The PDK used here is IHP SG13G2 with a modified .lib file: the timing, capacitance and power values were changed, while the .lef, .gds and wire RC files are unchanged. All results below are for the modified .lib, and differ from what the original PDK gives.

<file path="src/rtl/calc_core_fsm.sv">
// Sequential 8-bit calculator: ADD/SUB in one EXEC cycle, shift-add MUL over 8 ITER cycles.
// Optional restoring divider for op=11 is built only when CALC_DIV_EN is defined.
module calc_core_fsm (
  input  logic        clk,
  input  logic        rst,
  input  logic [7:0]  a_in,
  input  logic [7:0]  b_in,
  input  logic [1:0]  op,
  input  logic        start,
  input  logic        clr,
  output logic [15:0] result,
  output logic        busy,
  output logic        done,
  output logic        neg,
  output logic        err
);

  typedef enum logic [1:0] {
    S_IDLE = 2'd0,
    S_EXEC = 2'd1,
    S_ITER = 2'd2,
    S_DONE = 2'd3
  } state_t;

  localparam logic [1:0] OP_ADD = 2'b00;
  localparam logic [1:0] OP_SUB = 2'b01;
  localparam logic [1:0] OP_MUL = 2'b10;
  localparam logic [1:0] OP_DIV = 2'b11;

`ifdef CALC_DIV_EN
  localparam logic [15:0] DIV_ERR_RES = 16'hFFFF;
`else
  localparam logic [15:0] DIV_ERR_RES = 16'h0000;
`endif

  state_t      r_state;
  logic [7:0]  r_a, r_b;
  logic [1:0]  r_op;
  logic [3:0]  r_cnt;
  logic [15:0] r_acc, r_mcand;
  logic [7:0]  r_mplier;
  logic [15:0] r_result;
  logic        r_busy, r_done, r_neg, r_err;

  logic [15:0] w_sum, w_diff, w_acc_next, w_iter_res;
  logic        w_iter_last, w_go_iter;

  assign w_sum       = {8'h00, r_a} + {8'h00, r_b};
  assign w_diff      = {8'h00, r_a} - {8'h00, r_b};
  assign w_acc_next  = r_acc + (r_mplier[0] ? r_mcand : 16'h0000);
  assign w_iter_last = (r_cnt == 4'd7);

`ifdef CALC_DIV_EN
  // Restoring divider: dividend bits shift out of r_quo MSB into the partial remainder,
  // quotient bits shift in at the LSB.
  logic [7:0] r_rem, r_quo;
  logic [8:0] w_div_shift;
  logic       w_div_ge;
  logic [7:0] w_div_sub, w_rem_next, w_quo_next;

  assign w_div_shift = {r_rem, r_quo[7]};
  assign w_div_ge    = (w_div_shift >= {1'b0, r_b});
  assign w_div_sub   = w_div_shift[7:0] - r_b;
  assign w_rem_next  = w_div_ge ? w_div_sub : w_div_shift[7:0];
  assign w_quo_next  = {r_quo[6:0], w_div_ge};
  assign w_iter_res  = (r_op == OP_DIV) ? {w_rem_next, w_quo_next} : w_acc_next;
  assign w_go_iter   = (op == OP_MUL) || ((op == OP_DIV) && (b_in != 8'h00));
`else
  assign w_iter_res  = w_acc_next;
  assign w_go_iter   = (op == OP_MUL);
`endif

  always_ff @(posedge clk or negedge rst) begin
    if (!rst) begin
      r_state  <= S_IDLE;
      r_a      <= 8'h00;
      r_b      <= 8'h00;
      r_op     <= OP_ADD;
      r_cnt    <= 4'd0;
      r_acc    <= 16'h0000;
      r_mcand  <= 16'h0000;
      r_mplier <= 8'h00;
      r_result <= 16'h0000;
      r_busy   <= 1'b0;
      r_done   <= 1'b0;
      r_neg    <= 1'b0;
      r_err    <= 1'b0;
`ifdef CALC_DIV_EN
      r_rem    <= 8'h00;
      r_quo    <= 8'h00;
`endif
    end else if (clr) begin
      r_state  <= S_IDLE;
      r_cnt    <= 4'd0;
      r_result <= 16'h0000;
      r_busy   <= 1'b0;
      r_done   <= 1'b0;
      r_neg    <= 1'b0;
      r_err    <= 1'b0;
    end else begin
      case (r_state)
        S_IDLE: begin
          if (start) begin
            r_a      <= a_in;
            r_b      <= b_in;
            r_op     <= op;
            r_cnt    <= 4'd0;
            r_acc    <= 16'h0000;
            r_mcand  <= {8'h00, a_in};
            r_mplier <= b_in;
            r_neg    <= 1'b0;
            r_err    <= 1'b0;
            r_busy   <= 1'b1;
            r_state  <= w_go_iter ? S_ITER : S_EXEC;
`ifdef CALC_DIV_EN
            r_rem    <= 8'h00;
            r_quo    <= a_in;
`endif
          end
        end
        S_EXEC: begin
          r_state <= S_DONE;
          r_done  <= 1'b1;
          case (r_op)
            OP_ADD: r_result <= w_sum;
            OP_SUB: begin
              r_result <= w_diff;
              r_neg    <= (r_a < r_b);
            end
            // Only DIV lands here: unsupported, or divide by zero.
            default: begin
              r_result <= DIV_ERR_RES;
              r_err    <= 1'b1;
            end
          endcase
        end
        S_ITER: begin
          r_cnt    <= r_cnt + 4'd1;
          r_acc    <= w_acc_next;
          r_mcand  <= r_mcand << 1;
          r_mplier <= r_mplier >> 1;
`ifdef CALC_DIV_EN
          r_rem    <= w_rem_next;
          r_quo    <= w_quo_next;
`endif
          if (w_iter_last) begin
            r_result <= w_iter_res;
            r_done   <= 1'b1;
            r_state  <= S_DONE;
          end
        end
        S_DONE: begin
          r_done  <= 1'b0;
          r_busy  <= 1'b0;
          r_cnt   <= 4'd0;
          r_state <= S_IDLE;
        end
        default: r_state <= S_IDLE;
      endcase
    end
  end

  assign result = r_result;
  assign busy   = r_busy;
  assign done   = r_done;
  assign neg    = r_neg;
  assign err    = r_err;

endmodule
</file>
<file path="config.mk">
export PLATFORM = ihp-sg13g2
export DESIGN_NAME = calc_core_fsm
export DESIGN_NICKNAME = d
export VERILOG_FILES = /design/src/rtl/calc_core_fsm.sv
export SDC_FILE = /design/constraint.sdc
export NUM_CORES = 1
export LEC_CHECK = 0
export BUFFER_PORTS_ARGS = -buffer_cell sg13g2_buf_1
export CELL_PAD_IN_SITES_DETAIL_PLACEMENT = 1
export CELL_PAD_IN_SITES_GLOBAL_PLACEMENT = 1
export CORE_UTILIZATION = 30
export CTS_CLUSTER_SIZE = 4
export DETAILED_ROUTE_END_ITERATION = 6
export GPL_ROUTABILITY_DRIVEN = 0
export HOLD_SLACK_MARGIN = 0.08
export LIB_FILES = /design/modified/sg13g2_stdcell_typ_1p20V_25C.lib
export PLACE_DENSITY = 0.66
export SETUP_SLACK_MARGIN = 0.2
export SLEW_MARGIN = 0
export SYNTH_ARGS = -nofsm -noshare
export SYNTH_HDL_FRONTEND = slang
export SYNTH_SLANG_ARGS = --single-unit
</file>
<file path="constraint.sdc">
create_clock -name clk -period 2.03 [get_ports clk]
set_input_delay 0.406 -clock clk [delete_from_list [all_inputs] [get_ports clk]]
set_output_delay 0.406 -clock clk [all_outputs]
set_load 0.005 [all_outputs]
</file>
<file path="ihp-sg13g2_excerpts/config.mk">
# Some lines of ihp-sg13g2/config.mk
# The design's config.mk overrides what is set with ?=.
export DONT_USE_CELLS += \
sg13g2_lgcp_1 \
sg13g2_sighold \
sg13g2_slgcp_1 \
sg13g2_dfrbp_2
export CORE_MARGIN ?= 17.5
export PLACE_DENSITY ?= 0.65
export MIN_ROUTING_LAYER    ?= Metal2
export MAX_ROUTING_LAYER    ?= Metal5
</file>
<file path="ihp-sg13g2_excerpts/tech.lef">
# Some lines of ihp-sg13g2/lef/sg13g2_tech.lef
LAYER Metal2
  TYPE ROUTING ;
  DIRECTION VERTICAL ;
  PITCH 0.48 ;
  WIDTH 0.20 ;
END Metal2
LAYER Metal3
  TYPE ROUTING ;
  DIRECTION HORIZONTAL ;
  PITCH 0.42 ;
  WIDTH 0.20 ;
END Metal3
LAYER Metal4
  TYPE ROUTING ;
  DIRECTION VERTICAL ;
  PITCH 0.48 ;
  WIDTH 0.20 ;
END Metal4
LAYER Metal5
  TYPE ROUTING ;
  DIRECTION HORIZONTAL ;
  PITCH 0.42 ;
  WIDTH 0.20 ;
END Metal5
# Some lines of ihp-sg13g2/lef/sg13g2_stdcell.lef
SITE CoreSite
  CLASS CORE ;
  SIZE 0.48 BY 3.78 ;
END CoreSite
</file>
<file path="ihp-sg13g2_excerpts/setRC.tcl">
# Some lines of ihp-sg13g2/setRC.tcl
# Resistance in kohm and capacitance in pF, per um of wire. Final timing uses extracted values instead.
set_layer_rc -layer Metal2 -resistance 2.53519E-03 -capacitance 1.69121E-04
set_layer_rc -layer Metal3 -resistance 1.54329E-03 -capacitance 1.82832E-04
set_layer_rc -layer Metal4 -resistance 6.31424E-04 -capacitance 1.66454E-04
set_layer_rc -layer Metal5 -resistance 6.84051E-04 -capacitance 8.57431E-05
set_wire_rc -signal -resistance 2.07259E-03 -capacitance 1.73072E-04
set_wire_rc -clock -resistance 2.48603E-03 -capacitance 1.44812E-04
</file>
<file path="ihp-sg13g2_excerpts/modified/cells.lib">
/* modified .lib (not the original values) */
/* An excerpt, not the whole library; the values are the modified ones that the flow read. It holds,
   for a selection of cell families, the type with the most total area after synthesis (run 1). It
   also covers part of the worst setup path after layout (run 1). Some of that path's arcs have
   their delay table, with only the index points near the path's slews and loads. Of an arc's
   conditions, only those that set its delay on the path are kept. Further tables are examples, with
   their first few index points only. Other cells, attributes and tables are omitted. */
/* /design/modified/sg13g2_stdcell_typ_1p20V_25C.lib (modified) */
library (sg13g2_stdcell_typ_1p20V_25C) {
  delay_model : table_lookup;
  capacitive_load_unit (1,pf);
  leakage_power_unit : "1pW";
  time_unit : "1ns";
  voltage_unit : "1V";
  input_threshold_pct_fall : 50;
  input_threshold_pct_rise : 50;
  nom_voltage : 1.2;
  output_threshold_pct_fall : 50;
  output_threshold_pct_rise : 50;
  slew_lower_threshold_pct_fall : 20;
  slew_lower_threshold_pct_rise : 20;
  slew_upper_threshold_pct_fall : 80;
  slew_upper_threshold_pct_rise : 80;
  power_lut_template (POWER_7x7ds1) {
    variable_1 : input_transition_time;
    variable_2 : total_output_net_capacitance;
  }
  lu_table_template (TIMING_DELAY_7x7ds1) {
    variable_1 : input_net_transition;
    variable_2 : total_output_net_capacitance;
  }
  power_lut_template (passive_POWER_7x1ds1) {
    variable_1 : input_transition_time;
  }
  cell (sg13g2_a21oi_1) {
    area : 9.072;
    cell_leakage_power : 84.713;
    pin (Y) {
      direction : "output";
      function : "!((A1*A2)+B1)";
      internal_power () {
        related_pin : "B1";
        rise_power (POWER_7x7ds1) {
          index_1 ("0.0186, 0.0966");
          index_2 ("0.001, 0.0234, 0.039");
          values ( \
            "0.00315284, 0.00378189, 0.00372386", \
            "0.00306927, 0.00343201, 0.00349954" \
          );
        }
      }
    }
    pin (A1) {
      direction : "input";
      capacitance : 0.00289336;
    }
    pin (A2) {
      direction : "input";
      capacitance : 0.00292751;
    }
    pin (B1) {
      direction : "input";
      capacitance : 0.00276316;
    }
  }
  cell (sg13g2_a221oi_1) {
    area : 14.5152;
    pin (Y) {
      direction : "output";
      function : "!((A1*A2)+(B1*B2)+C1)";
      timing () {
        related_pin : "B2";
        timing_sense : negative_unate;
        timing_type : combinational;
        when : "(A1 * !A2 * B1 * !C1)";
        cell_rise (TIMING_DELAY_7x7ds1) {
          index_1 ("0.0186, 0.0966");
          index_2 ("0.001, 0.0234, 0.039");
          values ( \
            "0.119143, 0.340659, 0.49301", \
            "0.151256, 0.374725, 0.527445" \
          );
        }
      }
    }
    pin (A1) {
      direction : "input";
      capacitance : 0.00284789;
    }
    pin (A2) {
      direction : "input";
      capacitance : 0.00288237;
    }
    pin (B1) {
      direction : "input";
      capacitance : 0.00280755;
    }
    pin (B2) {
      direction : "input";
      capacitance : 0.00289977;
    }
    pin (C1) {
      direction : "input";
      capacitance : 0.00274166;
    }
  }
  cell (sg13g2_and2_1) {
    area : 9.072;
    cell_leakage_power : 137.61;
    pin (X) {
      direction : "output";
      function : "(A*B)";
      timing () {
        related_pin : "A";
        timing_sense : positive_unate;
        timing_type : combinational;
        cell_rise (TIMING_DELAY_7x7ds1) {
          index_1 ("0.0186, 0.0966, 0.174");
          index_2 ("0.001, 0.0234");
          values ( \
            "0.0928165, 0.189115", \
            "0.137882, 0.235543", \
            "0.167455, 0.266273" \
          );
        }
      }
    }
    pin (A) {
      direction : "input";
      capacitance : 0.00233916;
    }
    pin (B) {
      direction : "input";
      capacitance : 0.00233323;
    }
  }
  cell (sg13g2_buf_1) {
    area : 7.2576;
    pin (X) {
      direction : "output";
      function : "A";
      timing () {
        related_pin : "A";
        timing_sense : positive_unate;
        timing_type : combinational;
        cell_fall (TIMING_DELAY_7x7ds1) {
          index_1 ("0.0186, 0.0966, 0.174");
          index_2 ("0.001, 0.0234, 0.039");
          values ( \
            "0.0779935, 0.159679, 0.211306", \
            "0.126512, 0.210361, 0.262086", \
            "0.156023, 0.241927, 0.293813" \
          );
        }
      }
    }
    pin (A) {
      direction : "input";
      capacitance : 0.00203705;
    }
  }
  cell (sg13g2_buf_8) {
    area : 23.5872;
    cell_leakage_power : 498.737;
    pin (X) {
      direction : "output";
      function : "A";
    }
    pin (A) {
      direction : "input";
      capacitance : 0.0077092;
    }
  }
  cell (sg13g2_dfrbpq_1) {
    area : 48.9888;
    cell_leakage_power : 714.722;
    pin (Q) {
      direction : "output";
      function : "IQ";
    }
    pin (CLK) {
      direction : "input";
      capacitance : 0.00207726;
      internal_power () {
        rise_power (passive_POWER_7x1ds1) {
          index_1 ("0.0186, 0.0966");
          values ( \
            "0.0138085, 0.0133256" \
          );
        }
      }
    }
    pin (D) {
      direction : "input";
      capacitance : 0.00106471;
    }
    pin (RESET_B) {
      direction : "input";
      capacitance : 0.00381499;
    }
    ff (IQ,IQN) {
      clear : "RESET_B'";
      clocked_on : "CLK";
      next_state : "D";
    }
  }
  cell (sg13g2_dfrbpq_2) {
    area : 50.8032;
    pin (Q) {
      direction : "output";
      function : "IQ";
      timing () {
        related_pin : "CLK";
        timing_sense : non_unate;
        timing_type : rising_edge;
        cell_fall (TIMING_DELAY_7x7ds1) {
          index_1 ("0.0186, 0.0966, 0.174");
          index_2 ("0.001, 0.0468, 0.078");
          values ( \
            "0.140109, 0.192502, 0.221952", \
            "0.171673, 0.224006, 0.253488", \
            "0.192938, 0.245267, 0.274751" \
          );
        }
      }
    }
    pin (CLK) {
      direction : "input";
      capacitance : 0.00208429;
    }
    pin (D) {
      direction : "input";
      capacitance : 0.00106746;
    }
    pin (RESET_B) {
      direction : "input";
      capacitance : 0.00384804;
    }
    ff (IQ,IQN) {
      clear : "RESET_B'";
      clocked_on : "CLK";
      next_state : "D";
    }
  }
  cell (sg13g2_inv_1) {
    area : 5.4432;
    cell_leakage_power : 85.6844;
    pin (Y) {
      direction : "output";
      function : "!(A)";
      timing () {
        related_pin : "A";
        timing_sense : negative_unate;
        timing_type : combinational;
        cell_rise (TIMING_DELAY_7x7ds1) {
          index_1 ("0.0186, 0.0966, 0.174");
          index_2 ("0.001, 0.0234, 0.039");
          values ( \
            "0.0318753, 0.13159, 0.198612", \
            "0.0617418, 0.197437, 0.26713", \
            "0.0766619, 0.249597, 0.327417" \
          );
        }
      }
    }
    pin (A) {
      direction : "input";
      capacitance : 0.00246601;
    }
  }
  cell (sg13g2_mux2_1) {
    area : 18.144;
    cell_leakage_power : 285.753;
    pin (X) {
      direction : "output";
      function : "(!S*A0)+(S*A1)";
    }
    pin (A0) {
      direction : "input";
      capacitance : 0.00266933;
    }
    pin (A1) {
      direction : "input";
      capacitance : 0.00276923;
    }
    pin (S) {
      direction : "input";
      capacitance : 0.0048483;
    }
  }
  cell (sg13g2_mux2_2) {
    area : 19.9584;
    pin (X) {
      direction : "output";
      function : "(!S*A0)+(S*A1)";
      timing () {
        related_pin : "A1";
        timing_sense : positive_unate;
        timing_type : combinational;
        cell_fall (TIMING_DELAY_7x7ds1) {
          index_1 ("0.0186, 0.0966, 0.174");
          index_2 ("0.001, 0.0468, 0.078");
          values ( \
            "0.13232, 0.232339, 0.276537", \
            "0.169839, 0.270253, 0.314984", \
            "0.201159, 0.303865, 0.348546" \
          );
        }
      }
    }
    pin (A0) {
      direction : "input";
      capacitance : 0.0026612;
    }
    pin (A1) {
      direction : "input";
      capacitance : 0.00276026;
    }
    pin (S) {
      direction : "input";
      capacitance : 0.00484049;
    }
  }
  cell (sg13g2_nand2_1) {
    area : 7.2576;
    cell_leakage_power : 64.9965;
    pin (Y) {
      direction : "output";
      function : "!(A*B)";
    }
    pin (A) {
      direction : "input";
      capacitance : 0.00225103;
    }
    pin (B) {
      direction : "input";
      capacitance : 0.00232293;
    }
  }
  cell (sg13g2_nand2b_2) {
    area : 14.5152;
    pin (Y) {
      direction : "output";
      function : "!(!A_N*B)";
      timing () {
        related_pin : "A_N";
        timing_sense : positive_unate;
        timing_type : combinational;
        cell_fall (TIMING_DELAY_7x7ds1) {
          index_1 ("0.0186, 0.0966, 0.174");
          index_2 ("0.001, 0.0468");
          values ( \
            "0.074108, 0.165645", \
            "0.107701, 0.199435", \
            "0.130714, 0.223578" \
          );
        }
      }
    }
    pin (A_N) {
      direction : "input";
      capacitance : 0.00171575;
    }
    pin (B) {
      direction : "input";
      capacitance : 0.00438021;
    }
  }
  cell (sg13g2_nor2_1) {
    area : 7.2576;
    cell_leakage_power : 89.5574;
    pin (Y) {
      direction : "output";
      function : "!(A+B)";
    }
    pin (A) {
      direction : "input";
      capacitance : 0.00243254;
    }
    pin (B) {
      direction : "input";
      capacitance : 0.00233525;
    }
  }
  cell (sg13g2_nor3_2) {
    area : 16.3296;
    pin (Y) {
      direction : "output";
      function : "!(A+B+C)";
      timing () {
        related_pin : "B";
        timing_sense : negative_unate;
        timing_type : combinational;
        cell_rise (TIMING_DELAY_7x7ds1) {
          index_1 ("0.0186, 0.0966, 0.174");
          index_2 ("0.001, 0.0468, 0.078");
          values ( \
            "0.0879886, 0.366377, 0.553037", \
            "0.121371, 0.405944, 0.593341", \
            "0.141175, 0.441558, 0.629313" \
          );
        }
      }
    }
    pin (A) {
      direction : "input";
      capacitance : 0.00460775;
    }
    pin (B) {
      direction : "input";
      capacitance : 0.00460144;
    }
    pin (C) {
      direction : "input";
      capacitance : 0.00445748;
    }
  }
  cell (sg13g2_o21ai_1) {
    area : 9.072;
    cell_leakage_power : 148.169;
    pin (Y) {
      direction : "output";
      function : "!((A1+A2)*B1)";
      timing () {
        related_pin : "A1";
        timing_sense : negative_unate;
        timing_type : combinational;
        cell_fall (TIMING_DELAY_7x7ds1) {
          index_1 ("0.0186, 0.0966, 0.174, 0.3294");
          index_2 ("0.001, 0.0234");
          values ( \
            "0.0426353, 0.130073", \
            "0.0673552, 0.162431", \
            "0.0826951, 0.189794", \
            "0.102552, 0.234185" \
          );
        }
      }
      internal_power () {
        related_pin : "B1";
        rise_power (POWER_7x7ds1) {
          index_1 ("0.0186, 0.0966, 0.174");
          index_2 ("0.001, 0.0234");
          values ( \
            "0.00162257, 0.00211461", \
            "0.00147563, 0.00188848", \
            "0.00161769, 0.00174989" \
          );
        }
      }
    }
    pin (A1) {
      direction : "input";
      capacitance : 0.00249495;
    }
    pin (A2) {
      direction : "input";
      capacitance : 0.00247204;
    }
    pin (B1) {
      direction : "input";
      capacitance : 0.00237513;
    }
  }
  cell (sg13g2_or3_1) {
    area : 12.7008;
    cell_leakage_power : 154.842;
    pin (X) {
      direction : "output";
      function : "(A+B+C)";
      timing () {
        related_pin : "A";
        timing_sense : positive_unate;
        timing_type : combinational;
        cell_rise (TIMING_DELAY_7x7ds1) {
          index_1 ("0.0186, 0.0966");
          index_2 ("0.001, 0.0234, 0.039");
          values ( \
            "0.0639108, 0.130875, 0.174148", \
            "0.104388, 0.171742, 0.214976" \
          );
        }
      }
    }
    pin (A) {
      direction : "input";
      capacitance : 0.0025164;
    }
    pin (B) {
      direction : "input";
      capacitance : 0.0024518;
    }
    pin (C) {
      direction : "input";
      capacitance : 0.00233099;
    }
  }
  cell (sg13g2_xnor2_1) {
    area : 14.5152;
    cell_leakage_power : 173.343;
    pin (Y) {
      direction : "output";
      function : "!(A^B)";
      timing () {
        related_pin : "B";
        timing_sense : positive_unate;
        timing_type : combinational;
        when : "A";
        cell_fall (TIMING_DELAY_7x7ds1) {
          index_1 ("0.0186, 0.0966");
          index_2 ("0.001, 0.0234, 0.039");
          values ( \
            "0.0604295, 0.13708, 0.190522", \
            "0.0873247, 0.166002, 0.219629" \
          );
        }
      }
    }
    pin (A) {
      direction : "input";
      capacitance : 0.00455365;
    }
    pin (B) {
      direction : "input";
      capacitance : 0.00412153;
    }
  }
}
</file>
The following results are with the modified .lib, not the original.
* Yosys cells after proc, flatten, opt, wreduce, memory -nomap -nowiden *
Cells that the tools add are included.
W data, S select, Z words.

operators by class
  $add $sub $neg = 4
  $lt $le $gt $ge = 1
  equality and inequality tests = 11
  mux-type cells = 32
  bitwise logic cells = 1
  reduce and logical (&&, ||, !) cells = 18

operators with widths
  cell                   number
  $pmux W16 S2           4
  $mux W16               5
  $add A16 B16 Y16       1
  $pmux W8 S2            1
  $ne A3 B3 Y1 const B   4
  $pmux W4 S3            1
  $reduce_and A3 Y1      4
  $reduce_and A2 Y1      5
  $add A8 B8 Y9          1
  $mux W1                9
  $reduce_bool A3 Y1     3
  $sub A8 B8 Y9          1
  $lt A8 B8 Y1           1
  $mux W2                4
  $mux W4                2
  $mux W8                1
  $pmux W2 S4            1
  $reduce_bool A4 Y1     2
  $eq A2 B2 Y1 const B   3
  $pmux W1 S2            3
  $add A4 B1 Y4 const B  1
  $eq A2 B1 Y1 const B   2
  $eq A4 B3 Y1 const B   1
  $logic_not A2 Y1       2
  other kinds (5)        5

storage, ports and cells
  bits in registers = 84
  bits of input ports = 22
  logic and storage cells = 80

* Logic depth before layout (Yosys ltp) *
Gate-level depths: netlist (run 1).

  depth after elaboration = 5
  depth in mapped cells = 11
  depth with buffers taken out = 9

* Worst setup path before layout (run 1) *
OpenSTA, ideal clock, no wires.

  path type = in2reg
  from = in clr
  to = reg r_op[0]
  library setup time = 0.105 ns
  arrival time = 1.567 ns
  data required time = 1.925 ns
  path slack = 0.359 ns
  stages = 8
  path buffers = 4
  cells stage by stage = buf_1 -> nor2_1 -> nand2b_1 -> buf_1 -> nor2_1 -> buf_1 -> buf_2 -> mux2_1

on the way
  word-level cells in the longest chain between the ends = 2

ends and longest elaborated chain
  what                         line  RTL
  from (decl)                  10    input logic clr,
  $not A1 Y1 (no line)         n/a
  $reduce_and A3 Y1 (no line)  n/a
  to (signal assigned)         106   r_op <= op;
  to (decl)                    38    logic [1:0] r_op;

No other way between the ends.
A chain may end at the register's enable or synchronous reset.

* Final worst setup path (run 1) *
  from = reg r_a[0]
  to = reg r_result[6] (netlist: result[6])

on the way
  word-level cells in the longest chain between the ends = 4
  elaborated cells on any way between the ends = 5

ends and longest elaborated chain
  what                                            line    RTL
  from (decl)                                     37      logic [7:0] r_a, r_b;
  from (signal assigned)                          104     r_a <= a_in;
  $sub A8 B8 Y9 or $add A8 B8 Y9 (tied branches)  49, 48
  $pmux W16 S2 *                                  124     case (r_op)
  $pmux W16 S2 *                                  101     case (r_state)
  $mux W16 *                                      92      end else if (clr) begin
  to (signal assigned)                            125     OP_ADD: r_result <= w_sum;
  to (signal assigned)                            127     r_result <= w_diff;
  to (signal assigned)                            147     r_result <= w_iter_res;
  to (decl)                                       42      logic [15:0] r_result;

Every way passes the cells marked *; elsewhere a longest branch is shown, timed or not.

* The excerpt's cells in the synthesized netlist (run 1) *
instances and area
  cell type         number  area (µm²)
  dfrbpq_1          84      4115.1
  o21ai_1           83      753.0
  a21oi_1           52      471.7
  nand2_1           65      471.7
  xnor2_1           31      450.0
  mux2_1            24      435.5
  nor2_1            52      377.4
  buf_8             13      306.6
  and2_1            21      190.5
  inv_1             33      179.6
  buf_1             22      159.7
  a221oi_1          10      145.2
  or3_1             6       76.2
  mux2_2            3       59.9
  nor3_2            1       16.3
  nand2b_2          1       14.5
  other types (23)  161     1743.1
  total             662     9965.9

* Slew, load and delay along the final worst setup path (run 1) *
Loads are pin plus wire capacitance. Wire resistance can move a delay away from a plain table lookup.

start of the path
  path type = reg2reg
  clock arrival at the launching flip-flop = 0.4479 ns

arc by arc
  cell type  arc       edges         wire delay to the input (ns)  slew at the input (ns)  output load (pF)  arc delay (ns)
  dfrbpq_2   CLK to Q  rise to fall  0.0000                        0.0452                  0.0179            0.1700
  nand2b_2   A_N to Y  fall to fall  0.0002                        0.0338                  0.0142            0.1070
  a221oi_1   B2 to Y   fall to rise  0.0002                        0.0511                  0.0176            0.2978
  nor4_2     D to Y    rise to fall  0.0001                        0.3176                  0.0089            0.1309
  nor3_2     B to Y    fall to rise  0.0001                        0.0987                  0.0104            0.1803
  o21ai_1    A1 to Y   rise to fall  0.0001                        0.1475                  0.0168            0.1501
  buf_1      A to X    fall to fall  0.0002                        0.1147                  0.0039            0.1443
  mux2_2     A1 to X   fall to fall  0.0000                        0.0376                  0.0058            0.1518
  xnor2_1    B to Y    fall to fall  0.0001                        0.0461                  0.0039            0.0800
  a22oi_1    B1 to Y   fall to rise  0.0000                        0.0374                  0.0141            0.1580
  o21ai_1    A1 to Y   rise to fall  0.0003                        0.1821                  0.0045            0.1009

end of the path
  arrival time = 2.1203 ns
  data required time = 2.3759 ns
  path slack = 0.2556 ns

The following results are with the modified .lib, not the original.
==> out/qor.yml, run 1 <==
ys.warnings.count: 1
n_tap_cell: 0
crit_chain: "nand2b_2 > a221oi_1 > nor4_2 > nor3_2 > o21ai_1 > buf_1 > mux2_2 > xnor2_1 > a22oi_1 > o21ai_1"
die_w_um: 217
routed_wl_um: 21200
place_ws_ns: 0.163
clockRootBuffer: "buf_8"
p_total_w: 0.00700
synth_area_um2: 9970
first_global_vias: 5000
ys_ff_latch: 84
worst_path_largest_cell_delay_ns: 0.30
cts_num_sinks: 84
grt_pass1_wl_um: 32700
p_leak_nw: 1440
ctsHtreeMaxLevel: 4
wire_per_inst_um: 27.9
wl_metal4_um: 229
violations: "fanout limit"
crit_path_max_fanout: 4
worst_pin_slew_ns: 0.323
vias: 4773
post-route-util: 0.345
setup_violations: 0
grt_usage: 0.0596
crit_top_cell: "o21ai_1"
area_growth_pct: 12.0
pin_count: 42
synthCells: 662
skew_ns: 0.00752
start_util: 0.308
rows: 47
crit_slowest_cell: "a221oi_1"
slew_viol_final: 0
clock_latency_ns: 0.45
hpwlAfterDp_um: 16200
rr_worst_depth: 10
rsz0062_at_grt: "yes"
antenna_cells: 0
critPathArrivalTime_ns: 2.12
ys_types: 39
drt-initial-drc-count: 201
grt_overflow: 0
port_buffers: 41
fin_crit_ns: 1.77
drive_gt1_frac: 0.0958
crit_path_start_kind: "register"
ctsHoldBuffers: 0
hold_ws_ns: 0.166
postRouteAntennaNets: 0
antenna_found_initial: 0
clkTransAtPathRegs_ns: 0.05
wl_metal2_um: 11500
ys_seq_area_frac: 0.413
outcome: "finished with violations"
viasPerCell: 6.26
final_common_cell: "buf_1"
cp-end-kind: "register"
vdd_drop_max_mv: 7.08
dr.pass1.iters: 5
die_area_um2: 47200
drv_fanout: 1
whs_path_depth: 3
final_cell_mix: "buf_1 (131), o21ai_1 (83), dfrbpq_1 (70)"
hold_viol: 0
worst_slack_ns: 0.256
syn_area_per_cell_um2: 15.1
critPathRequiredTime_ns: 2.38
setup_tns_ns: 0
max_slew_margin: 0.871
fin_nets: 774
drc: 0
cap_violations: 0
period_share: 0.874
wl_metal3_um: 9490
critical_path_class: "reg2reg"
max_freq_ghz: 0.564
die_height_um: 217
cts_tree: "done"
core-area_um2: 32300
cts_buffers: 17
syn_nets: 684
p_per_area_nw_per_um2: 627
hp-class: "in2reg"
clock_path_buffers: 2
grt_max_degree: 17
## registers in the layout (all words and copies together) (netlist names), 2 cells and up
register,count
r_acc,16
r_mcand,16
result,16
r_a,8
r_b,8
r_mplier,8
r_cnt,4
r_op,2
r_state,2
## worst paths after layout
check,from,end,slack [ns]
min,b_in[1],r_b[1]$_DFFE_PN0P_,0.17
max reg2reg,r_a[0]$_DFFE_PN0P_,result[6]$_DFFE_PN0P_,0.26
min in group asynchronous,rst,r_mcand[8]$_DFFE_PN0P_,0.50
max in group asynchronous,rst,err$_DFFE_PN0P_,1.07
min reg2reg,r_mplier[1]$_DFFE_PN0P_,r_mplier[1]$_DFFE_PN0P_,0.23
max,r_a[0]$_DFFE_PN0P_,result[6]$_DFFE_PN0P_,0.26
## per-layer routing
metal   vias to the layer above  GRT usage  share of wire
Metal1                     2514          -              -
Metal2                     2214      0.144           0.54
Metal3                       43     0.0993           0.45
Metal4                        2          0          0.011
Metal5                        -          0        0.00066
## cell families (layout without fill, tap and decap cells)
kind of cell / count (synthesis) / count (layout) / synth area share
muxes: 27 / 27 / 0.0497
and+or+nand+nor: 245 / 245 / 0.215
DFF: 84 / 84 / 0.413
xor gates and xnor gates: 40 / 40 / 0.0583
buffers and inverters: 93 / 193 / 0.0936
AOI/OAI and AO/OA: 173 / 173 / 0.171
## area by class of cell
class | count | area, um^2
Clock buffer | 29 | 836
Fill cell | 2348 | 21200
Inverter | 35 | 207
Multi-Input combinational cell | 485 | 5010
Sequential cell | 84 | 4140
Timing Repair Buffer | 129 | 969
## synth_stat cells
cell	instances	share of area
and3_1	7	0.0089
a221oi_1	10	0.015
a21oi_1	52	0.047
buf_4	11	0.016
a22oi_1	15	0.016
o21ai_1	83	0.076
and4_1	1	0.0015
buf_8	13	0.031
nor4_1	6	0.0066
nor4_2	2	0.0044
a21o_1	10	0.013
nor2b_1	7	0.0064
dfrbpq_1	84	0.41
xnor2_1	31	0.045
nand3_1	21	0.019
inv_1	33	0.018
nor2b_2	1	0.0013
or2_1	7	0.0064
nand4_1	4	0.0044
nor3_1	19	0.017
or3_1	6	0.0076
inv_2	1	0.00073
and2_1	21	0.019
inv_4	1	0.0011
nor2_1	52	0.038
nand2b_1	19	0.017
nor2_2	1	0.0011
nor3_2	1	0.0016
mux2_1	24	0.044
or4_1	1	0.0015
buf_2	12	0.011
nand3b_1	2	0.0025
nand2b_2	1	0.0015
buf_1	22	0.016
mux2_2	3	0.0060
or2_2	1	0.0011
a21oi_2	3	0.0044
xor2_1	9	0.013
nand2_1	65	0.047
## worst max-delay path: cells and delay by family (launching register included)
kind	cells	cell delay (ns)
AO/OA/AOI/OAI	4	0.71
AND/OR/NAND/NOR	3	0.42
flip-flops	1	0.17
multiplexers	1	0.15
buffers and inverters	1	0.14
XOR/XNOR	1	0.08
## where the power goes
group          switching, W  internal [W]
Clock              0.000486       0.00189
Sequential         0.000185       0.00324
Combinational      0.000566      0.000626
Total               0.00124       0.00576
## stage by stage
stage,area (um^2),std cells
floorplan,9970,662
global placement,10000,707
detailed placement,10000,707
CTS,10900,740
global route,11200,762
finish,11200,762
## repair_timing
action	4_1_cts	5_1_grt
gates cloned	0	0
endpoints found under the setup margin	6	13
pin swaps	3	24
resized for setup	2	33
hold endpoints to repair	0	0
setup buffers	4	22
Power figures use the tool's default switching activity.
==> run 2, diff against run 1 <==
--- a/config.mk
+++ b/config.mk
@@ -12,9 +12,10 @@
 export CTS_CLUSTER_SIZE = 4
 export DETAILED_ROUTE_END_ITERATION = 6
 export GPL_ROUTABILITY_DRIVEN = 0
+export GPL_TIMING_DRIVEN = 0
 export HOLD_SLACK_MARGIN = 0.08
 export LIB_FILES = /design/modified/sg13g2_stdcell_typ_1p20V_25C.lib
-export PLACE_DENSITY = 0.66
+export PLACE_DENSITY_LB_ADDON = 0.1
 export SETUP_SLACK_MARGIN = 0.2
 export SLEW_MARGIN = 0
 export SYNTH_ARGS = -nofsm -noshare
The following results are with the modified .lib, not the original.
==> out/qor.yml, run 2 (synthesized netlist as in run 1, its figures left out) <==
port_buffers: 40  # -2.4%
outcome: "finished with violations"
first_global_vias: 5573  # +11%
rows: 47  # unchanged
routed_wl_um: 26400  # +24%
wire_per_inst_um: 32.2  # +16%
fin_nets: 831  # +7.4%
pin_count: 42  # unchanged
hpwlAfterDp_um: 20100  # +24%
vdd_drop_max_mv: 12.3  # +74%
clkTransAtPathRegs_ns: 0.05  # about the same
clock_latency_ns: 0.45  # about the same
area_growth_pct: 23.8
period_share: 0.959  # +0.0847
clock_path_buffers: 2  # unchanged
ctsHtreeMaxLevel: 4  # unchanged
worst_pin_slew_ns: 0.390  # +0.0671 ns
ctsHoldBuffers: 0  # unchanged
slew_viol_final: 0  # unchanged
max_slew_margin: 0.844  # -0.0268
p_per_area_nw_per_um2: 608  # -3.0%
max_freq_ghz: 0.514  # -8.8%
crit_chain: "buf_8 > a21o_1 > a21oi_2 > a22oi_1 > o21ai_1 > a221oi_1 > nor4_2 > mux2_1 > nor3_2 > nor2_1"
cts_buffers: 17  # unchanged
drv_fanout: 1  # unchanged
hp-class: "in2reg"
rsz0062_at_grt: "yes"
grt_max_degree: 17  # unchanged
design_area_um2: 12300  # +11%
cp-end-kind: "register"
drt-initial-drc-count: 243  # +21%
final_common_cell: "buf_1"
path_buf_inv: 1  # unchanged
start_util: 0.308  # unchanged
critPathRequiredTime_ns: 2.38  # about the same
cts_num_sinks: 84  # unchanged
worst_path_largest_cell_delay_ns: 0.29  # about the same
drive_gt1_frac: 0.154  # +0.0580
fin_crit_ns: 1.95  # +0.172 ns
drc: 0  # unchanged
cts_tree: "done"
hold_viol: 0  # unchanged
p_leak_nw: 1370  # -4.7%
place_area_um2: 10600  # +5.8%
place_ws_ns: -0.743  # -0.905 ns
cap_violations: 0  # unchanged
core-area_um2: 32300  # unchanged
violations: "fanout limit"
grt_overflow: 0  # unchanged
wl_metal2_um: 13800  # +20%
skew_ns: 0.00320  # -0.00431 ns
antenna_cells: 0  # unchanged
die_area_um2: 47200  # unchanged
crit_path_max_fanout: 4  # unchanged
setup_tns_ns: 0  # unchanged
postRouteAntennaNets: 0  # unchanged
clockRootBuffer: "buf_8"
wl_metal3_um: 12000  # +26%
dr.pass1.iters: 4  # -1
cpLargestDelayFamily: "compound AO/OA/AOI/OAI gates"
hold_ws_ns: 0.184  # +0.0187 ns
antenna_found_initial: 0  # unchanged
viasPerCell: 6.33  # +1.1%
critPathArrivalTime_ns: 2.30  # +0.18 ns
final_cell_mix: "buf_1 (130), o21ai_1 (83), dfrbpq_1 (81)"
die_w_um: 217  # unchanged
post-route-util: 0.382  # +0.0365
n_fill_cell: 2297  # -2.2%
die_height_um: 217  # unchanged
worst_slack_ns: 0.0836  # -0.172 ns
crit_path_start_kind: "register"
n_tap_cell: 0  # unchanged
critical_path_class: "reg2reg"
vias: 5186  # +8.7%
wl_metal4_um: 560  # +140%
crit_slowest_cell: "mux2_1"
grt_pass1_wl_um: 39900  # +22%
setup_violations: 0  # unchanged
grt_usage: 0.0753  # +0.0157
==> run 2: cell types whose count changed in the layout (fill, tap and decap cells not counted), sizes merged <==
cell / delta
buf: +57
==> run 2: cell type report <==
type,instances,area (um^2),share of cell area
Multi-Input combinational cell,485,5050,0.410
Clock buffer,29,836,0.0678
Timing Repair Buffer,128,1270,0.103
Sequential cell,84,4120,0.334
Buffer,58,855,0.0693
Inverter,35,203,0.0165
==> run 2: metal layers <==
| layer | part of all wire | track usage | vias to the layer above |
|---|---|---|---|
| Metal1 | - | - | 2629 |
| Metal2 | 0.52 | 0.185 | 2501 |
| Metal3 | 0.46 | 0.123 | 56 |
| Metal4 | 0.021 | 0 | 0 |
| Metal5 | 0 | 0 | - |
==> run 2: power breakdown <==
group / total (W) / internal [W] / switching [W]
Clock: 0.00241 / 0.00189 / 0.000518
Combinational: 0.00174 / 0.00101 / 0.000736
Sequential: 0.00334 / 0.00323 / 0.000116
==> run 2: through the flow <==
stage	power (W)	cells
floorplan	0.00436	662
global placement	0.00476	702
detailed placement	0.00482	747
CTS	0.00742	804
global route	0.00779	819
finish	0.00750	819
==> run 2: final timing paths <==
check | endpoint | slack, ns | depth (start not counted) | startpoint
max in group asynchronous | r_mplier[4]$_DFFE_PN0P_ | 0.41 | 5 | rst
worst min-delay path | r_b[1]$_DFFE_PN0P_ | 0.18 | 3 | b_in[1]
worst max-delay path | result[12]$_DFFE_PN0P_ | 0.08 | 10 | r_acc[0]$_DFFE_PN0P_
min in group asynchronous | r_mplier[0]$_DFFE_PN0P_ | 0.54 | 2 | rst
worst max register to register | result[12]$_DFFE_PN0P_ | 0.08 | 10 | r_acc[0]$_DFFE_PN0P_
worst min register to register | result[2]$_DFFE_PN0P_ | 0.24 | 2 | result[2]$_DFFE_PN0P_
==> run 2: what timing repair did <==
| action | CTS | global route |
|---|---|---|
| endpoints found under the setup margin | 76 | 59 |
| setup buffers | 28 | 15 |
| resized for setup | 69 | 39 |
| endpoints found under the hold margin | 0 | 0 |
| pin swaps | 30 | 25 |
==> run 2: tightest hold or removal path, cell delays in order <==
cell and delay [ns]:
buf_1 0.12, nand2_1 0.04, o21ai_1 0.04
==> run 3, diff against run 2 <==
--- a/config.mk
+++ b/config.mk
@@ -6,16 +6,12 @@
 export NUM_CORES = 1
 export LEC_CHECK = 0
 export BUFFER_PORTS_ARGS = -buffer_cell sg13g2_buf_1
-export CELL_PAD_IN_SITES_DETAIL_PLACEMENT = 1
-export CELL_PAD_IN_SITES_GLOBAL_PLACEMENT = 1
 export CORE_UTILIZATION = 30
 export CTS_CLUSTER_SIZE = 4
 export DETAILED_ROUTE_END_ITERATION = 6
-export GPL_ROUTABILITY_DRIVEN = 0
 export GPL_TIMING_DRIVEN = 0
 export HOLD_SLACK_MARGIN = 0.08
 export LIB_FILES = /design/modified/sg13g2_stdcell_typ_1p20V_25C.lib
-export PLACE_DENSITY_LB_ADDON = 0.1
 export SETUP_SLACK_MARGIN = 0.2
 export SLEW_MARGIN = 0
 export SYNTH_ARGS = -nofsm -noshare
The following results are with the modified .lib, not the original.
==> out/qor.yml, run 3 (synthesized netlist as in run 1, its figures left out) <==
final_cell_mix: "buf_1 (121), o21ai_1 (83), dfrbpq_1 (82)"
hold_viol: 0  # unchanged
setup_violations: 0  # unchanged
port_buffers: 40  # unchanged
critPathArrivalTime_ns: 2.24  # -0.06 ns
place_area_um2: 10600  # about the same
drc: 0  # unchanged
rows: 47  # unchanged
cts_buffers: 17  # unchanged
fin_crit_ns: 1.90  # -0.0474 ns
hp-class: "in2reg"
worst_path_largest_cell_delay_ns: 0.21  # -0.08 ns
slew_viol_final: 0  # unchanged
pin_count: 42  # unchanged
antenna_cells: 0  # unchanged
crit_slowest_cell: "nor4_2"
violations: "fanout limit"
grt_usage: 0.0642  # -0.0111
n_tap_cell: 0  # unchanged
wl_metal3_um: 10000  # -16%
worst_slack_ns: 0.131  # +0.0474 ns
p_leak_nw: 1460  # +6.6%
stdcell_count: 808  # -1.3%
dr.pass1.iters: 4  # unchanged
gp_congestion: 0.489
die_w_um: 217  # unchanged
start_util: 0.308  # unchanged
wire_per_inst_um: 28.1  # -13%
crit_path_start_kind: "register"
viasPerCell: 6.37  # +0.66%
cp-end-kind: "register"
area_growth_pct: 21.7
final_common_cell: "buf_1"
post-route-util: 0.375  # -0.00646
die_height_um: 217  # unchanged
critPathRequiredTime_ns: 2.37  # about the same
drt-initial-drc-count: 322  # +33%
drive_gt1_frac: 0.146  # -0.00781
max_slew_margin: 0.850  # +0.00526
vdd_drop_max_mv: 10.5  # -15%
path_buf_inv: 3  # +2
clock_latency_ns: 0.45  # about the same
clockRootBuffer: "buf_8"
critical_path_class: "reg2reg"
grt_overflow: 0  # unchanged
core-area_um2: 32300  # unchanged
drv_fanout: 1  # unchanged
ctsHtreeMaxLevel: 4  # unchanged
cts_tree: "done"
skew_ns: 0.00795  # +0.00474 ns
period_share: 0.935  # -0.0233
rsz0062_at_grt: "yes"
place_ws_ns: -0.510  # +0.233 ns
grt_pass1_wl_um: 35000  # -12%
clkTransAtPathRegs_ns: 0.05  # about the same
wl_metal4_um: 572  # +2.1%
outcome: "finished with violations"
cts_num_sinks: 84  # unchanged
cpLargestDelayFamily: "simple AND/OR/NAND/NOR gates"
cap_violations: 0  # unchanged
ctsHoldBuffers: 0  # unchanged
placed_cells: 748  # +0.13%
vias: 5150  # -0.69%
wl_metal2_um: 12100  # -12%
first_global_vias: 5165  # -7.3%
worst_pin_slew_ns: 0.377  # -0.0132 ns
crit_path_max_fanout: 8  # +4
grt_max_degree: 17  # unchanged
p_per_area_nw_per_um2: 609  # +0.19%
antenna_found_initial: 0  # unchanged
max_freq_ghz: 0.527  # +2.5%
fin_nets: 820  # -1.3%
clock_path_buffers: 2  # unchanged
postRouteAntennaNets: 0  # unchanged
routed_wl_um: 22700  # -14%
crit_chain: "buf_8 > nor2b_2 > nor3_2 > nor4_2 > nor3_2 > o21ai_1 > a21oi_1 > a21o_1 > buf_8 > buf_16 > nor4_2 > a21oi_1"
design_area_um2: 12100  # -1.7%
hpwlAfterDp_um: 16900  # -16%
die_area_um2: 47200  # unchanged
run 3: changes by cell type in the layout (fill, tap and decap cells not counted):
cell / previous run / this run
buf_1: 130 / 121
buf_16: 17 / 18
buf_2: 19 / 24
buf_4: 9 / 12
buf_8: 40 / 29
dfrbpq_1: 81 / 82
dfrbpq_2: 3 / 2
mux2_1: 23 / 24
mux2_2: 4 / 3
nor2_1: 48 / 51
nor2_2: 5 / 2
nor2b_1: 6 / 7
nor2b_2: 2 / 1
run 3: worst register-to-register path: stages, from the launching register on:
cell and delay [ns]:
dfrbpq_1 0.16, buf_8 0.10, nor2b_2 0.15, nor3_2 0.09, nor4_2 0.21, nor3_2 0.12
o21ai_1 0.17, a21oi_1 0.11, a21o_1 0.16, buf_8 0.13, buf_16 0.12, nor4_2 0.17
a21oi_1 0.10
run 3: worst paths after layout:
check | from | end | slack (ns) | cells past startpoint
max | r_a[2]$_DFFE_PN0P_ | result[8]$_DFFE_PN0P_ | 0.13 | 12
min | b_in[2] | r_b[2]$_DFFE_PN0P_ | 0.15 | 3
max reg2reg | r_a[2]$_DFFE_PN0P_ | result[8]$_DFFE_PN0P_ | 0.13 | 12
min reg2reg | result[1]$_DFFE_PN0P_ | result[1]$_DFFE_PN0P_ | 0.23 | 2
max in group asynchronous | rst | r_a[1]$_DFFE_PN0P_ | 0.72 | 4
min in group asynchronous | rst | r_mplier[0]$_DFFE_PN0P_ | 0.54 | 2
run 3: routing by layer:
metal / global-route usage / up-vias / share of wire
Metal4: 0 / 2 / 0.025
Metal3: 0.101 / 111 / 0.44
Metal1: - / 2606 / -
Metal2: 0.163 / 2431 / 0.53
Metal5: 0 / - / 0.00018
run 3: power by group:
| part | switching, W | internal (W) |
|---|---|---|
| Combinational | 0.000699 | 0.000963 |
| Sequential | 0.000111 | 0.00322 |
| Clock | 0.000497 | 0.00189 |
| Total | 0.00131 | 0.00608 |
run 3: final cells by class:
type | instances | area [um^2]
timing repair buffer | 117 | 1130
clock buffer | 29 | 836
multi-input combinational | 485 | 5040
sequential | 84 | 4120
inverter | 35 | 203
fill | 2052 | 20200
buffer | 58 | 802
run 3: metrics by stage:
stage	hold slack, ns	setup TNS [ns]	power, W
2_1_floorplan	0.215	0	0.00436
3_3_place_gp	0.223	-90.76	0.00471
3_5_place_dp	0.225	-17.98	0.00476
4_1_cts	0.134	0	0.00731
5_1_grt	0.144	0	0.00764
6_report	0.150	0	0.00739
run 3: what timing repair did:
item | 4_1_cts | 5_1_grt
setup buffers | 18 | 13
resized for setup | 54 | 33
setup endpoints to repair | 73 | 53
cloned | 0 | 0
pin swaps | 21 | 16
